[src/rtl/pipe_ctrl_pkg.sv]
// Shared definitions for the pipeline control blocks: sequencer states,
// register-address width and the load-use detection helper.
package pipe_ctrl_pkg;

   localparam int REG_ADDR_W = 5;
   localparam logic [REG_ADDR_W-1:0] REG_ZERO = '0;

   typedef enum logic {
      RUN        = 1'b0,
      REDIR_PEND = 1'b1
   } pipe_state_e;

   // The load result is not forwardable until after MEM, so any consumer in ID
   // of a non-zero load destination must wait one cycle.
   function automatic logic load_use_hit(
      input logic                  mem_read,
      input logic [REG_ADDR_W-1:0] rd,
      input logic [REG_ADDR_W-1:0] rs1,
      input logic [REG_ADDR_W-1:0] rs2,
      input logic                  use_rs1,
      input logic                  use_rs2
   );
      return mem_read && (rd != REG_ZERO) &&
             ((use_rs1 && (rd == rs1)) || (use_rs2 && (rd == rs2)));
   endfunction

endpackage

[src/rtl/hazard_ctrl_if.sv]
// Hazard sequencer bus: hazard inputs from the pipeline stages and the
// per-stage enable/flush controls returned to them.
interface hazard_ctrl_if
   import pipe_ctrl_pkg::*;
#(
   parameter int XLEN   = 32,
   parameter int PERF_W = 32
);
   logic [REG_ADDR_W-1:0] ifid_rs1;
   logic [REG_ADDR_W-1:0] ifid_rs2;
   logic                  ifid_use_rs1;
   logic                  ifid_use_rs2;
   logic                  idex_mem_read;
   logic [REG_ADDR_W-1:0] idex_rd;
   logic                  ex_redirect;
   logic [XLEN-1:0]       ex_redirect_target;
   logic                  imem_ready;
   logic                  exmem_mem_req;
   logic                  dmem_ready;

   logic                  pc_write;
   logic                  pc_redirect;
   logic [XLEN-1:0]       pc_target;
   logic                  ifid_write;
   logic                  idex_write;
   logic                  exmem_write;
   logic                  ifid_flush;
   logic                  idex_flush;
   logic                  memwb_flush;
   logic                  mem_timeout;
   logic [PERF_W-1:0]     stall_cnt;
   logic [PERF_W-1:0]     flush_cnt;
   logic [PERF_W-1:0]     load_use_cnt;

   modport master (
      output ifid_rs1, ifid_rs2, ifid_use_rs1, ifid_use_rs2,
             idex_mem_read, idex_rd, ex_redirect, ex_redirect_target,
             imem_ready, exmem_mem_req, dmem_ready,
      input  pc_write, pc_redirect, pc_target, ifid_write, idex_write,
             exmem_write, ifid_flush, idex_flush, memwb_flush, mem_timeout,
             stall_cnt, flush_cnt, load_use_cnt
   );

   modport slave (
      input  ifid_rs1, ifid_rs2, ifid_use_rs1, ifid_use_rs2,
             idex_mem_read, idex_rd, ex_redirect, ex_redirect_target,
             imem_ready, exmem_mem_req, dmem_ready,
      output pc_write, pc_redirect, pc_target, ifid_write, idex_write,
             exmem_write, ifid_flush, idex_flush, memwb_flush, mem_timeout,
             stall_cnt, flush_cnt, load_use_cnt
   );

endinterface

[src/rtl/hazard_perf_cnt.sv]
// Saturating performance counters for the hazard sequencer: stall cycles,
// redirect flushes and load-use stalls.
module hazard_perf_cnt #(
   parameter int PERF_W = 32
) (
   input  logic              clk,
   input  logic              rst,
   input  logic              stall_inc,
   input  logic              flush_inc,
   input  logic              lu_inc,
   output logic [PERF_W-1:0] stall_cnt,
   output logic [PERF_W-1:0] flush_cnt,
   output logic [PERF_W-1:0] load_use_cnt
);

   always_ff @(posedge clk or posedge rst) begin
      if (rst) begin
         stall_cnt    <= '0;
         flush_cnt    <= '0;
         load_use_cnt <= '0;
      end else begin
         if (stall_inc && (stall_cnt != '1))
            stall_cnt <= stall_cnt + 1'b1;
         if (flush_inc && (flush_cnt != '1))
            flush_cnt <= flush_cnt + 1'b1;
         if (lu_inc && (load_use_cnt != '1))
            load_use_cnt <= load_use_cnt + 1'b1;
      end
   end

endmodule

[src/rtl/hazard_ctrl.sv]
// Five-stage pipeline hazard sequencer: load-use, EX redirect, imem and dmem waits.
// Define HAZARD_PERF_EN to build the saturating performance counters.
//
// state      | meaning
// RUN        | normal flow; redirects applied directly when IF can take them
// REDIR_PEND | redirect target held in tgq until IF accepts it
module hazard_ctrl
   import pipe_ctrl_pkg::*;
#(
   parameter int XLEN        = 32,
   parameter int MEM_TIMEOUT = 255,
   parameter int PERF_W      = 32
) (
   input logic         clk,
   input logic         rst,
   hazard_ctrl_if.slave bus
);

   localparam int WAIT_W = (MEM_TIMEOUT < 2) ? 1 : $clog2(MEM_TIMEOUT);

   pipe_state_e       state_q, state_d;
   logic [XLEN-1:0]   tgq, tgq_d;
   logic [WAIT_W-1:0] wait_cnt;
   logic              mem_timeout_q;

   logic              dstall, lu;
   logic              pc_write, pc_redirect;
   logic [XLEN-1:0]   pc_target;
   logic              ifid_write, idex_write, exmem_write;
   logic              ifid_flush, idex_flush, memwb_flush;

   assign dstall = bus.exmem_mem_req & ~bus.dmem_ready;
   assign lu     = load_use_hit(bus.idex_mem_read, bus.idex_rd, bus.ifid_rs1,
                                bus.ifid_rs2, bus.ifid_use_rs1, bus.ifid_use_rs2);

   always_ff @(posedge clk or posedge rst) begin
      if (rst) begin
         state_q <= RUN;
         tgq     <= '0;
      end else begin
         state_q <= state_d;
         tgq     <= tgq_d;
      end
   end

   always_comb begin
      state_d     = state_q;
      tgq_d       = tgq;
      pc_write    = 1'b1;
      pc_redirect = 1'b0;
      pc_target   = '0;
      ifid_write  = 1'b1;
      idex_write  = 1'b1;
      exmem_write = 1'b1;
      ifid_flush  = 1'b0;
      idex_flush  = 1'b0;
      memwb_flush = 1'b0;

      if (rst) begin
         pc_write    = 1'b0;
         ifid_write  = 1'b0;
         idex_write  = 1'b0;
         exmem_write = 1'b0;
         ifid_flush  = 1'b1;
         idex_flush  = 1'b1;
         memwb_flush = 1'b1;
      end else begin
         case (state_q)
            RUN: begin
               // A dmem wait freezes EX, so the redirect/load-use it holds reappears next cycle.
               if (dstall) begin
                  pc_write    = 1'b0;
                  ifid_write  = 1'b0;
                  idex_write  = 1'b0;
                  exmem_write = 1'b0;
                  memwb_flush = 1'b1;
               end else if (bus.ex_redirect) begin
                  ifid_flush = 1'b1;
                  idex_flush = 1'b1;
                  if (bus.imem_ready) begin
                     pc_redirect = 1'b1;
                     pc_target   = bus.ex_redirect_target;
                  end else begin
                     pc_write = 1'b0;
                     tgq_d    = bus.ex_redirect_target;
                     state_d  = REDIR_PEND;
                  end
               end else if (lu) begin
                  pc_write   = 1'b0;
                  ifid_write = 1'b0;
                  idex_flush = 1'b1;
               end else if (!bus.imem_ready) begin
                  pc_write   = 1'b0;
                  ifid_flush = 1'b1;
               end
            end
            REDIR_PEND: begin
               pc_redirect = 1'b1;
               pc_target   = tgq;
               ifid_flush  = 1'b1;
               if (bus.ex_redirect)
                  tgq_d = bus.ex_redirect_target;
               if (dstall) begin
                  pc_write    = 1'b0;
                  ifid_write  = 1'b0;
                  idex_write  = 1'b0;
                  exmem_write = 1'b0;
                  memwb_flush = 1'b1;
               end else begin
                  pc_write = bus.imem_ready;
                  if (bus.imem_ready)
                     state_d = RUN;
               end
            end
            default: state_d = RUN;
         endcase
      end
   end

   always_ff @(posedge clk or posedge rst) begin
      if (rst) begin
         wait_cnt      <= '0;
         mem_timeout_q <= 1'b0;
      end else if (dstall) begin
         if (wait_cnt != '1)
            wait_cnt <= wait_cnt + 1'b1;
         if ((MEM_TIMEOUT != 0) && (wait_cnt == WAIT_W'(MEM_TIMEOUT - 1)))
            mem_timeout_q <= 1'b1;
      end else begin
         wait_cnt <= '0;
      end
   end

`ifdef HAZARD_PERF_EN
   logic stall_inc, flush_inc, lu_inc;

   assign stall_inc = ~rst & ~pc_write;
   assign flush_inc = ~rst & (state_q == RUN) & ~dstall & bus.ex_redirect;
   assign lu_inc    = ~rst & (state_q == RUN) & ~dstall & ~bus.ex_redirect & lu;

   hazard_perf_cnt #(
      .PERF_W(PERF_W)
   ) u_perf (
      .clk         (clk),
      .rst         (rst),
      .stall_inc   (stall_inc),
      .flush_inc   (flush_inc),
      .lu_inc      (lu_inc),
      .stall_cnt   (bus.stall_cnt),
      .flush_cnt   (bus.flush_cnt),
      .load_use_cnt(bus.load_use_cnt)
   );
`else
   assign bus.stall_cnt    = '0;
   assign bus.flush_cnt    = '0;
   assign bus.load_use_cnt = '0;
`endif

   assign bus.pc_write    = pc_write;
   assign bus.pc_redirect = pc_redirect;
   assign bus.pc_target   = pc_target;
   assign bus.ifid_write  = ifid_write;
   assign bus.idex_write  = idex_write;
   assign bus.exmem_write = exmem_write;
   assign bus.ifid_flush  = ifid_flush;
   assign bus.idex_flush  = idex_flush;
   assign bus.memwb_flush = memwb_flush;
   assign bus.mem_timeout = mem_timeout_q;

endmodule

[src/flat_wrapper.sv]
// flat-port wrapper written by rule: the top's interface ports become plain ports
module hazard_ctrl_flat import pipe_ctrl_pkg::*;
#(
   parameter int XLEN        = 32,
   parameter int MEM_TIMEOUT = 255,
   parameter int PERF_W      = 32
)
  (clk, rst, bus_ifid_rs1, bus_ifid_rs2, bus_ifid_use_rs1, bus_ifid_use_rs2, bus_idex_mem_read, bus_idex_rd, bus_ex_redirect, bus_ex_redirect_target, bus_imem_ready, bus_exmem_mem_req, bus_dmem_ready, bus_pc_write, bus_pc_redirect, bus_pc_target, bus_ifid_write, bus_idex_write, bus_exmem_write, bus_ifid_flush, bus_idex_flush, bus_memwb_flush, bus_mem_timeout, bus_stall_cnt, bus_flush_cnt, bus_load_use_cnt);
  hazard_ctrl_if #(.XLEN(XLEN), .PERF_W(PERF_W)) bus_i ();
  input logic clk;
  input logic rst;
  input wire logic [$bits(bus_i.ifid_rs1)-1:0] bus_ifid_rs1;
  input wire logic [$bits(bus_i.ifid_rs2)-1:0] bus_ifid_rs2;
  input wire logic [$bits(bus_i.ifid_use_rs1)-1:0] bus_ifid_use_rs1;
  input wire logic [$bits(bus_i.ifid_use_rs2)-1:0] bus_ifid_use_rs2;
  input wire logic [$bits(bus_i.idex_mem_read)-1:0] bus_idex_mem_read;
  input wire logic [$bits(bus_i.idex_rd)-1:0] bus_idex_rd;
  input wire logic [$bits(bus_i.ex_redirect)-1:0] bus_ex_redirect;
  input wire logic [$bits(bus_i.ex_redirect_target)-1:0] bus_ex_redirect_target;
  input wire logic [$bits(bus_i.imem_ready)-1:0] bus_imem_ready;
  input wire logic [$bits(bus_i.exmem_mem_req)-1:0] bus_exmem_mem_req;
  input wire logic [$bits(bus_i.dmem_ready)-1:0] bus_dmem_ready;
  output wire logic [$bits(bus_i.pc_write)-1:0] bus_pc_write;
  output wire logic [$bits(bus_i.pc_redirect)-1:0] bus_pc_redirect;
  output wire logic [$bits(bus_i.pc_target)-1:0] bus_pc_target;
  output wire logic [$bits(bus_i.ifid_write)-1:0] bus_ifid_write;
  output wire logic [$bits(bus_i.idex_write)-1:0] bus_idex_write;
  output wire logic [$bits(bus_i.exmem_write)-1:0] bus_exmem_write;
  output wire logic [$bits(bus_i.ifid_flush)-1:0] bus_ifid_flush;
  output wire logic [$bits(bus_i.idex_flush)-1:0] bus_idex_flush;
  output wire logic [$bits(bus_i.memwb_flush)-1:0] bus_memwb_flush;
  output wire logic [$bits(bus_i.mem_timeout)-1:0] bus_mem_timeout;
  output wire logic [$bits(bus_i.stall_cnt)-1:0] bus_stall_cnt;
  output wire logic [$bits(bus_i.flush_cnt)-1:0] bus_flush_cnt;
  output wire logic [$bits(bus_i.load_use_cnt)-1:0] bus_load_use_cnt;
  assign bus_i.ifid_rs1 = bus_ifid_rs1;
  assign bus_i.ifid_rs2 = bus_ifid_rs2;
  assign bus_i.ifid_use_rs1 = bus_ifid_use_rs1;
  assign bus_i.ifid_use_rs2 = bus_ifid_use_rs2;
  assign bus_i.idex_mem_read = bus_idex_mem_read;
  assign bus_i.idex_rd = bus_idex_rd;
  assign bus_i.ex_redirect = bus_ex_redirect;
  assign bus_i.ex_redirect_target = bus_ex_redirect_target;
  assign bus_i.imem_ready = bus_imem_ready;
  assign bus_i.exmem_mem_req = bus_exmem_mem_req;
  assign bus_i.dmem_ready = bus_dmem_ready;
  assign bus_pc_write = bus_i.pc_write;
  assign bus_pc_redirect = bus_i.pc_redirect;
  assign bus_pc_target = bus_i.pc_target;
  assign bus_ifid_write = bus_i.ifid_write;
  assign bus_idex_write = bus_i.idex_write;
  assign bus_exmem_write = bus_i.exmem_write;
  assign bus_ifid_flush = bus_i.ifid_flush;
  assign bus_idex_flush = bus_i.idex_flush;
  assign bus_memwb_flush = bus_i.memwb_flush;
  assign bus_mem_timeout = bus_i.mem_timeout;
  assign bus_stall_cnt = bus_i.stall_cnt;
  assign bus_flush_cnt = bus_i.flush_cnt;
  assign bus_load_use_cnt = bus_i.load_use_cnt;
  hazard_ctrl #(.XLEN(XLEN), .MEM_TIMEOUT(MEM_TIMEOUT), .PERF_W(PERF_W)) u_core (.clk(clk), .rst(rst), .bus(bus_i));
endmodule
[config.mk]
export PLATFORM = asap7
export DESIGN_NAME = hazard_ctrl_flat
export DESIGN_NICKNAME = d
export VERILOG_FILES = /design/src/rtl/pipe_ctrl_pkg.sv /design/src/rtl/hazard_ctrl_if.sv /design/src/rtl/hazard_perf_cnt.sv /design/src/rtl/hazard_ctrl.sv /design/src/flat_wrapper.sv
export SDC_FILE = /design/constraint.sdc
export NUM_CORES = 1
export LEC_CHECK = 0
export BUFFER_PORTS_ARGS = -buffer_cell BUFx2_ASAP7_75t_R
export CAP_MARGIN = 10
export CORE_MARGIN = 2
export CORE_UTILIZATION = 48
export CORNER = TC
export DETAILED_ROUTE_END_ITERATION = 12
export PLACE_DENSITY = 0.85
export RECOVER_POWER = 100
export REMOVE_ABC_BUFFERS = 1
export SLEW_MARGIN = 20
export SYNTH_ARGS = -nofsm -noshare
export SYNTH_HDL_FRONTEND = slang
export SYNTH_HIERARCHICAL = 1
export SYNTH_MINIMUM_KEEP_SIZE = 0
export SYNTH_SLANG_ARGS = --single-unit
[constraint.sdc]
# times in ps, capacitances in fF
create_clock -name clk -period 324 [get_ports clk]
set_input_delay 64.8 -clock clk [delete_from_list [all_inputs] [get_ports clk]]
set_output_delay 64.8 -clock clk [all_outputs]
set_load 1 [all_outputs]
==> results of run 1 <==
## area by class of cell
type | count | area, um^2
clock buffer | 6 | 0.539
clock inverter | 1 | 0.0729
fill | 521 | 40.1
inverter | 42 | 1.87
multi-input combinational | 159 | 22.0
sequential | 42 | 15.9
tap | 72 | 2.10
tie | 138 | 6.04
timing repair buffer | 111 | 9.07
## layout by cell type, fill, tap and decap left out, types with 2 or more instances in the layout
cell type,n
AND3x1,2
INVx1,40
OR5x1,2
INVx2,2
AOI21x1,2
OR4x1,4
AND2x2,3
DFFASRHQNx1,42
OAI21x1,3
OR3x1,7
TIELOx1,96
AO21x1,2
NOR2x1,2
AO32x1,4
AO32x2,30
BUFx2,71
AND4x1,2
OA21x2,37
XNOR2x2,10
TIEHIx1,42
OA211x2,7
NAND2x1,5
AO211x2,32
BUFx3,39
BUFx6f,5
## worst max-delay path, stage by stage (launching register included)
cell	delay, ps
DFFASRHQNx1	69
OA21x2	29
AND4x2	43
BUFx6f	25
AO32x2	31
BUFx3	18
## worst paths after layout
kind                                                  from  slack (ps)  cells after the start                      to
worst max-delay path                        u_core/state_q         -12                      5       bus_pc_target[19]
worst max register to register              u_core/state_q          66                      4          u_core/tgq[23]
worst min-delay path                                   rst          36                      3      u_core/wait_cnt[3]
max in group asynchronous                              rst         250                      3          u_core/tgq[14]
min in group clk                bus_ex_redirect_target[20]          36                      3          u_core/tgq[20]
worst min register to register      u_core/bus.mem_timeout          55                      1  u_core/bus.mem_timeout
## flip-flops by register name (all words and copies together), names as in the netlist
register,cells
u_core/state_q,1
u_core/wait_cnt,8
u_core/bus.mem_timeout,1
u_core/tgq,32
## logic make-up (layout without fill, tap and decap cells)
logic type,Yosys count,in the layout,synth area share
buffers and inverters,165,160,0.228
AOI/OAI and AO/OA,119,119,0.356
DFF,42,42,0.324
and+or+nand+nor,30,30,0.0581
xor gates and xnor gates,10,10,0.0326
other,2,138,0.00178
## report_power, final
| part | internal, mW | total (mW) | switching (mW) |
|---|---|---|---|
| clock | 0.0275 | 0.0768 | 0.0493 |
| sequential | 0.164 | 0.173 | 0.00855 |
| combinational | 0.0889 | 0.178 | 0.0894 |
## per-stage QoR
stage / std cells / setup TNS, ps / hold slack, ps
final: 571 / -325 / 36.2
after global routing: 571 / -680 / 33.0
after CTS: 571 / -439 / 35.3
after global placement: 563 / 0 / 55.5
after floorplan: 381 / -8409 / 53.7
after detailed placement: 563 / 0 / 56.4
## what timing repair did
item	in CTS	in global routing
endpoints found under the setup margin	32	34
gates resized for setup	37	1
gates cloned	1	0
pin swaps	1	0
## per-layer routing
metal,GRT usage,up-vias
M1,-,1317
M2,0.142,1912
M3,0.144,365
M4,0.0471,120
M5,0.0383,0
M6,0,0
M7,0,-
==> results.tsv, run 1 <==
stage	metric	value	unit
status	violated checks	setup timing	
power_and_ir_drop	total power	0.428	mW
routing	Detailed Route WL	1300	um
clocking	CTS tree	built	
die	die area	199	um^2
synth	Primary FF master, synth	DFFASRHQNx1	
die	Die W	14.1	um
global_route	largest net degree at the start of global routing	42	
routing	DRT antenna net count	0	
timing	min Tclk post-route	336	ps
synth	post-synth top area cell	DFFASRHQNx1	
power_and_ir_drop	Worst VDD drop	2750	uV
place	Post-DP HPWL	1060	um
routing	Avg Vias per Cell	6.50	
synth	top-area cell type share of the netlist area	0.324	
timing	Rel. slew slack	0.589	
place	post-place setup slack	14.0	ps
routing	wl on M2	406	um
timing	Fin. Hold Viols	0	
final_layout	Final Util	0.590	
die	core area	97.6	um^2
synth	cells after synthesis	368	
routing	Iter 0 DRT Violations	108	
worst_setup_path	Worst setup EP type	output port	
clocking	Post-CTS Hold Buffers	0	
timing	FMAX	2980	MHz
place	DP Area	56.3	um^2
synth	synth top area cells	DFFASRHQNx1 32%, BUFx2 17%, AO211x2 15%, AO32x2 8.0%, OA21x2 7.7%	
die	die height	14.1	um
final_layout	design area	57.6	um^2
timing	slew at the pin with the worst max-slew slack	131	ps
synth	Seq cells post-synth	42	
routing	top sig layer	M5	
synth	Post-synth top cells	114 x BUFx2, 42 x DFFASRHQNx1, 39 x INVx1, 37 x OA21x2, 32 x AO211x2	
global_route	Tot GR Track Use	0.0752	
routing	via count	3714	
power_and_ir_drop	power density cells	7430	nW/um^2
routing	M4 WL	188	um
status	status	finished with violations	
final_layout	# diodes	0	
job	max cap viols	0	
clocking	Root Buffer	BUFx2	
timing	RSZ-0062 raised after global routing	true	
synth	Async SR Flop Fraction	1.00	
final_layout	fin nets	555	
global_route	grt ovf	0	
worst_setup_path	Setup crit start kind	flop	
clocking	maximum clock path buffer count	2	
clocking	CTS Buf Count	5	
die	Std-Cell Rows	36	
worst_setup_path	critical path data arrival time	271	ps
timing	skew final	5.96	ps
timing	Final setup violation count	32	
synth	register area share after synthesis	0.324	
synth	most common cell in the synthesized netlist	BUFx2	
routing	WL M3	585	um
final_layout	Area Overhead vs Synth	17.0	%
clocking	Worst-Skew Late Latency	54	ps
routing	drt first pass iters	4	
clocking	CTS HTree Levels	2	
clocking	Sink Count	42	
synth	Avg Inst Size Synth	0.134	um^2
global_route	first-pass GRT wire length	1930	um
die	Initial Utilization	0.504	
clocking	Worst-path clk slew	40	ps
routing	drt drc	0	
worst_setup_path	CP Max Fanout	10	
timing	final worst slack	-12.0	ps
die	I/O pins	193	
synth	Unique masters post-synth	30	
power_and_ir_drop	Pleak	39.3	nW
global_route	vias in the first global route	3507	
worst_hold_path	HP Class	input pin to async pin	
place	routability cong.	0.567	
routing	drt wl/cell	2.28	um
worst_setup_path	critical path type	flop to output port	
clocking	post-CTS setup buffers	0	
timing	period utilization	1.04	
synth	YS warnings	33	
final_layout	share of layout cells above drive strength 1	0.485	
place	I/O Buffers	96	
worst_setup_path	CP required	259	ps
synth	Syn Std Cell Area	49.2	um^2
timing	max-slew violations	0	
Power figures use the tool's default switching activity.
==> inputs of run 2 (changes only) <==
- REMOVE_ABC_BUFFERS: 1 -> not set
==> run 2 against run 1 <==
Effect of this change:
- the flow still finishes with violations (setup timing)
- register-to-register slack lost 24 ps
- cell area grew 0.89%
- routed wire length grew 1.8%
- non-clock buffer count is the same
- final cell count grew 0.18%
==> results.tsv, run 2 (synthesized netlist as in run 1, its figures left out) <==
stage	metric	value	unit	change
power_and_ir_drop	sw frac	0.333		was 0.344
worst_setup_path	reg2reg path depth	5		was 4
timing	Setup TNS	-527	ps	was -325 ps
timing	period utilization	1.06		was 1.04
clocking	Sink Count	42		unchanged
die	Die W	14.1	um	unchanged
routing	Iter 0 DRT Violations	91		was 108
worst_setup_path	worst setup path end	bus_pc_target[3]		was bus_pc_target[19]
routing	drt first pass iters	4		unchanged
status	violated checks	setup timing		unchanged
timing	Fin. Hold Viols	0		unchanged
place	routability cong.	0.570		was 0.567
routing	Avg Vias per Cell	6.46		was 6.50
status	status	finished with violations		unchanged
power_and_ir_drop	Worst VDD drop	2760	uV	was 2750 uV
global_route	Tot GR Track Use	0.0761		was 0.0752
final_layout	# diodes	0		unchanged
worst_setup_path	CP required	259	ps	about the same
global_route	largest net degree at the start of global routing	78		was 42
power_and_ir_drop	clock power share	0.204		was 0.179
worst_setup_path	Critical path origin	u_core/state_q		unchanged
timing	slew at the pin with the worst max-slew slack	124	ps	was 131 ps
clocking	Root Buffer	BUFx2		unchanged
power_and_ir_drop	Pleak	40.1	nW	was 39.3 nW
worst_setup_path	critical path data arrival time	279	ps	was 271 ps
routing	via count	3696		was 3714
final_layout	Area Overhead vs Synth	18.1	%	was 17.0%
clocking	CTS tree	built		unchanged
worst_setup_path	Reg2Reg Launch Point	u_core/state_q		unchanged
clocking	CTS Buf Count	5		unchanged
routing	drt wl/cell	2.32	um	was 2.28 um
place	Post-DP HPWL	1040	um	was 1060 um
worst_setup_path	Critical R2R Capture	u_core/tgq[24]		was u_core/tgq[23]
die	I/O pins	193		unchanged
clocking	Post-CTS Hold Buffers	0		unchanged
power_and_ir_drop	Comb power frac	0.409		was 0.417
timing	RSZ-0062 raised after global routing	true		unchanged
timing	worst hold slack	37.3	ps	was 36.2 ps
routing	DRT antenna net count	0		unchanged
timing	FMAX	2910	MHz	was 2980 MHz
worst_setup_path	critical path type	flop to output port		unchanged
routing	Detailed Route WL	1330	um	was 1300 um
timing	Final setup violation count	32		unchanged
die	Std-Cell Rows	36		unchanged
power_and_ir_drop	power density cells	7690	nW/um^2	was 7430 nW/um^2
timing	max-slew violations	0		unchanged
final_layout	commonest non-fill, non-tap cells in the layout	96 x TIELOx1, 72 x BUFx2, 42 x DFFASRHQNx1, 42 x TIEHIx1, 40 x BUFx3		was 96 x TIELOx1, 71 x BUFx2, 42 x DFFASRHQNx1, 42 x TIEHIx1, 40 x INVx1
clocking	maximum clock path buffer count	2		unchanged
clocking	Worst-Skew Late Latency	54	ps	about the same
power_and_ir_drop	Flop pwr share	0.387		was 0.404
worst_hold_path	HP Class	input pin to flop		was input pin to async pin
place	I/O Buffers	96		unchanged
die	die height	14.1	um	unchanged
die	Initial Utilization	0.504		unchanged
worst_setup_path	CP Max Fanout	15		was 10
global_route	first-pass GRT wire length	1950	um	was 1930 um
worst_setup_path	crit-path cells	OA21x2 > AND4x2 > BUFx6f > AO32x2 > BUFx3		unchanged
die	die area	199	um^2	unchanged
worst_setup_path	R2R setup slack	42	ps	was 66 ps
final_layout	Largest regs	u_core/tgq x32, u_core/wait_cnt x8		unchanged
routing	drt drc	0		unchanged
final_layout	share of layout cells above drive strength 1	0.488		was 0.485
timing	Rel. slew slack	0.611		was 0.589
final_layout	flip-flop count of the largest register after layout	32		unchanged
global_route	vias in the first global route	3578		was 3507
job	max cap viols	0		unchanged
clocking	Worst-path clk slew	38	ps	was 40 ps
final_layout	fin nets	555		unchanged
final_layout	largest register by flop count	u_core/tgq		unchanged
timing	min Tclk post-route	344	ps	was 336 ps
timing	final worst slack	-20.2	ps	was -12.0 ps
timing	skew final	4.69	ps	was 5.96 ps
worst_setup_path	Setup crit start kind	flop		unchanged
power_and_ir_drop	NetSw	0.149	mW	was 0.147 mW
worst_setup_path	Worst setup EP type	output port		unchanged
global_route	grt ovf	0		unchanged
power_and_ir_drop	Int Power	0.298	mW	was 0.280 mW
worst_setup_path	Slowest cell on crit path	DFFASRHQNx1		unchanged
final_layout	most common cell after layout, fill and taps aside	TIELOx1		unchanged
die	core area	97.6	um^2	unchanged
worst_setup_path	Largest stage delay, worst path	72	ps	was 69 ps
clocking	CTS HTree Levels	2		unchanged
-- run 2: what timing repair did --
action	in CTS	in global routing
resized for setup	35	9
setup buffers	1	2
pin swaps	0	11
cloned	0	1
endpoints found under the setup margin	33	34
-- run 2: through the flow --
step	total power, mW	setup WS, ps	util	cells	instance area [um^2]
detailed placement	0.348	7.63	0.577	560	56.3
global placement	0.345	14.7	0.577	560	56.3
floorplan	0.321	29.7	-	504	55.1
global route	0.464	-32.5	0.595	572	58.1
finish	0.446	-20.2	0.595	572	58.1
CTS	0.444	-17.2	0.592	569	57.8
-- run 2: routing by layer --
layer	track usage	wire length, um	share of wire
M5	0.0326	113	0.085
M4	0.0479	193	0.15
M2	0.138	394	0.30
M3	0.155	624	0.47
M6	0	0	0
M7	0	0	0
-- run 2: area by class of cell --
type	count	area, um^2
Fill cell	538	39.5
Clock buffer	8	0.816
Multi-Input combinational cell	159	22.0
Tap cell	72	2.10
Tie cell	138	6.04
Timing Repair Buffer	111	9.33
Sequential cell	42	15.9
Inverter	42	1.91
-- run 2: worst max-delay path, delay by kind of cell (launching register included) --
family                 cells  cell delay [ps]
buffers and inverters      2               46
AO/OA/AOI/OAI              2               61
flip-flops                 1               72
AND/OR/NAND/NOR            1               44
-- run 2: how the worst min path moves through the flow --
stage               cells past startpoint                      to                        from
CTS                                     3           u_core/tgq[9]   bus_ex_redirect_target[9]
finish                                  3           u_core/tgq[9]   bus_ex_redirect_target[9]
global route                            3          u_core/tgq[30]  bus_ex_redirect_target[30]
global placement                        1  u_core/bus.mem_timeout      u_core/bus.mem_timeout
detailed placement                      1  u_core/bus.mem_timeout      u_core/bus.mem_timeout
floorplan                               1  u_core/bus.mem_timeout      u_core/bus.mem_timeout
-- run 2: power groups by stage --
stage	logic [mW]	registers [mW]	clock network (mW)
CTS	0.179	0.173	0.0923
detailed placement	0.170	0.177	0
finish	0.183	0.173	0.0911
global placement	0.168	0.177	0
floorplan	0.145	0.176	0
global route	0.193	0.174	0.0968
==> inputs of run 3 (changes only) <==
- CORE_UTILIZATION: 48 -> 49
- PLACE_DENSITY: 0.85 -> 0.86
- SYNTH_HIERARCHICAL: 1 -> not set
- SYNTH_MINIMUM_KEEP_SIZE: 0 -> not set
==> run 3 against run 2 <==
Effect of this change:
- the flow still finishes with violations (setup timing)
- die area increased by 2.6%
- first-iteration DRC count down 13%
- sequential share of layout area shrank 1.8 points
- area after synthesis grew 5.7%
- worst setup slack improved by 13 ps
- hold slack worse by 1.5 ps
- routed wire length grew 5.8%
- critical endpoint is now bus_pc_target[23]
- highest routed layer unchanged
==> results.tsv, run 3 <==
stage	metric	value	unit	change
status	status	finished with violations		unchanged
status	violated checks	setup timing		unchanged
worst_setup_path	WP buf/inv	4		was 2
place	Post-DP HPWL	1070	um	was 1040 um
worst_setup_path	CP Max Fanout	20		was 15
routing	top sig layer	M5		unchanged
routing	WL M3	631	um	was 624 um
synth	Async SR Flop Fraction	1.00		unchanged
final_layout	Largest regs	u_core.tgq x32, u_core.wait_cnt x8		was u_core/tgq x32, u_core/wait_cnt x8
timing	Final setup violation count	31		was 32
global_route	grt ovf	0		unchanged
die	Die W	14.3	um	was 14.1 um
clocking	Root Buffer	BUFx2		unchanged
place	DP Area	58.8	um^2	was 56.3 um^2
worst_hold_path	Min-Delay Startpoint	bus_ex_redirect_target[18]		was bus_ex_redirect_target[9]
power_and_ir_drop	Worst VDD drop	3150	uV	was 2760 uV
worst_hold_path	HP Class	input pin to flop		unchanged
clocking	Worst-path clk slew	39	ps	was 38 ps
routing	drt first pass iters	4		unchanged
final_layout	flip-flop count of the largest register after layout	32		unchanged
timing	final worst slack	-7.41	ps	was -20.2 ps
clocking	maximum clock path buffer count	2		unchanged
synth	most common cell in the synthesized netlist	BUFx2		unchanged
worst_setup_path	Setup crit start kind	flop		unchanged
worst_setup_path	CP top delay family	buffers and inverters		was flip-flops
worst_setup_path	Slowest cell on crit path	DFFASRHQNx1		unchanged
worst_setup_path	Largest stage delay, worst path	68	ps	was 72 ps
routing	DRT antenna net count	0		unchanged
global_route	Tot GR Track Use	0.0791		was 0.0761
synth	Post-synth top cells	109 x BUFx2, 42 x DFFASRHQNx1, 42 x OA21x2, 39 x INVx1, 36 x OA211x2		was 114 x BUFx2, 42 x DFFASRHQNx1, 39 x INVx1, 37 x OA21x2, 32 x AO211x2
timing	min Tclk post-route	331	ps	was 344 ps
place	I/O Buffers	96		unchanged
global_route	vias in the first global route	3731		was 3578
synth	register area share after synthesis	0.306		was 0.324
synth	YS warnings	1		was 33
routing	Avg Vias per Cell	6.21		was 6.46
clocking	CTS HTree Levels	2		unchanged
synth	post-synth top area cell	DFFASRHQNx1		unchanged
die	I/O pins	193		unchanged
die	die height	14.3	um	was 14.1 um
timing	RSZ-0062 raised after global routing	true		unchanged
routing	drt drc	0		unchanged
synth	Primary FF master, synth	DFFASRHQNx1		unchanged
die	die area	205	um^2	was 199 um^2
final_layout	largest register by flop count	u_core.tgq		was u_core/tgq
power_and_ir_drop	Pleak	43.7	nW	was 40.1 nW
final_layout	FILL cells	551		was 538
synth	cells after synthesis	404		was 368
routing	Iter 0 DRT Violations	79		was 91
worst_setup_path	crit-path cells	BUFx3 > INVx6 > BUFx12f > NAND2x2 > OA211x2 > BUFx3		was OA21x2 > AND4x2 > BUFx6f > AO32x2 > BUFx3
final_layout	fin nets	602		was 555
final_layout	share of layout cells above drive strength 1	0.475		was 0.488
worst_setup_path	critical path data arrival time	267	ps	was 279 ps
power_and_ir_drop	power density cells	7820	nW/um^2	was 7690 nW/um^2
timing	period utilization	1.02		was 1.06
timing	skew final	4.92	ps	was 4.69 ps
worst_setup_path	CP required	259	ps	about the same
final_layout	commonest non-fill, non-tap cells in the layout	96 x TIELOx1, 82 x BUFx2, 45 x OA21x2		was 96 x TIELOx1, 72 x BUFx2, 42 x DFFASRHQNx1, 42 x TIEHIx1, 40 x BUFx3
timing	max-slew violations	0		unchanged
synth	Seq cells post-synth	42		unchanged
timing	Rel. slew slack	0.669		was 0.611
final_layout	# diodes	0		unchanged
synth	Avg Inst Size Synth	0.129	um^2	was 0.134 um^2
clocking	Worst-Skew Late Latency	56	ps	was 54 ps
synth	Unique masters post-synth	28		was 30
power_and_ir_drop	total power	0.487	mW	was 0.446 mW
worst_setup_path	Critical path origin	u_core.state_q		was u_core/state_q
global_route	first-pass GRT wire length	2090	um	was 1950 um
timing	FMAX	3020	MHz	was 2910 MHz
routing	Detailed Route WL	1400	um	was 1330 um
final_layout	design area	62.2	um^2	was 58.1 um^2
worst_setup_path	Crit path top cell by count	BUFx3		
clocking	CTS Buf Count	5		unchanged
synth	top-area cell type share of the netlist area	0.306		was 0.324
place	routability cong.	0.544		was 0.570
worst_setup_path	Worst setup EP type	output port		unchanged
clocking	Post-CTS Hold Buffers	0		unchanged
clocking	CTS tree	built		unchanged
clocking	Sink Count	42		unchanged
worst_setup_path	Reg2Reg Launch Point	u_core.state_q		was u_core/state_q
routing	drt wl/cell	2.26	um	was 2.32 um
routing	M4 WL	211	um	was 193 um
global_route	largest net degree at the start of global routing	25		was 78
die	Initial Utilization	0.510		was 0.504
synth	Syn Std Cell Area	52.0	um^2	was 49.2 um^2
die	Std-Cell Rows	37		was 36
final_layout	most common cell after layout, fill and taps aside	TIELOx1		unchanged
timing	slew at the pin with the worst max-slew slack	106	ps	was 124 ps
worst_setup_path	critical path type	flop to output port		unchanged
synth	synth top area cells	DFFASRHQNx1 31%, BUFx2 15%, AO211x2 14%, OA21x2 8.2%, OA211x2 8.1%		was DFFASRHQNx1 32%, BUFx2 17%, AO211x2 15%, AO32x2 8.0%, OA21x2 7.7%
job	max cap viols	0		unchanged
final_layout	Area Overhead vs Synth	19.6	%	was 18.1%
routing	via count	3859		was 3696
routing	wl on M2	439	um	was 394 um
timing	Fin. Hold Viols	0		unchanged
worst_setup_path	R2R setup slack	34	ps	was 42 ps
die	core area	102	um^2	was 97.6 um^2
==> run 3: cells by family after synthesis <==
family                    share of synthesized area
and+or+nand+nor                               0.110
buffers and inverters                         0.221
xor gates and xnor gates                     0.0339
AOI/OAI and AO/OA                             0.328
DFF                                           0.306
other                                       0.00168
==> run 3: worst min-delay path, delay by kind of cell <==
family / cells / cell delay (ps)
buf+inv: 1 / 16
compound gates: 2 / 33
==> run 3: path summary, 6_finish.rpt <==
kind,end,depth (start not counted)
worst min-delay path,u_core.tgq[18],3
min in group asynchronous,u_core.tgq[28],3
worst min register to register,u_core.bus.mem_timeout,1
worst max register to register,u_core.tgq[26],6
worst max-delay path,bus_pc_target[23],6
max in group asynchronous,u_core.tgq[0],3
==> run 3: routing by layer <==
metal	track usage	vias to the layer above
M1	-	1413
M2	0.142	1983
M3	0.152	344
M4	0.0560	119
M5	0.0407	0
M6	0	0
M7	0	-
==> run 3: cell type report <==
| cell class | count | area [um^2] | share of cell area |
|---|---|---|---|
| Multi-Input combinational cell | 197 | 24.9 | 0.400 |
| Sequential cell | 42 | 15.9 | 0.256 |
| Timing Repair Buffer | 118 | 10.4 | 0.166 |
| Tie cell | 138 | 6.04 | 0.0970 |
| Tap cell | 74 | 2.16 | 0.0347 |
| Inverter | 43 | 2.00 | 0.0321 |
| Clock buffer | 8 | 0.816 | 0.0131 |
| Timing Repair inverter | 1 | 0.0437 | 0.000703 |
==> run 3: metrics by stage <==
| step | util | worst slack, ps | TNS, ps | std cells | hold WS, ps |
|---|---|---|---|---|---|
| floorplan | - | 23.0 | 0 | 540 | 53.7 |
| global placement | 0.576 | -5.51 | -145 | 599 | 56.3 |
| detailed placement | 0.576 | -8.19 | -231 | 599 | 57.0 |
| CTS | 0.608 | -5.31 | -109 | 620 | 35.1 |
| global route | 0.610 | -15.0 | -446 | 621 | 30.9 |
| finish | 0.610 | -7.41 | -152 | 621 | 35.8 |
==> run 3: repair_timing <==
action,in CTS,in global routing
setup buffers,4,0
gates cloned,9,1
setup endpoints to repair,36,36
gates resized for setup,47,4
pin swaps,4,0
==> run 3: report_power, final <==
group | total (mW) | switching (mW) | leakage (nW) | internal (mW)
clock | 0.0920 | 0.0501 | 0.955 | 0.0419
sequential | 0.184 | 0.0202 | 7.56 | 0.164
combinational | 0.211 | 0.102 | 35.2 | 0.109
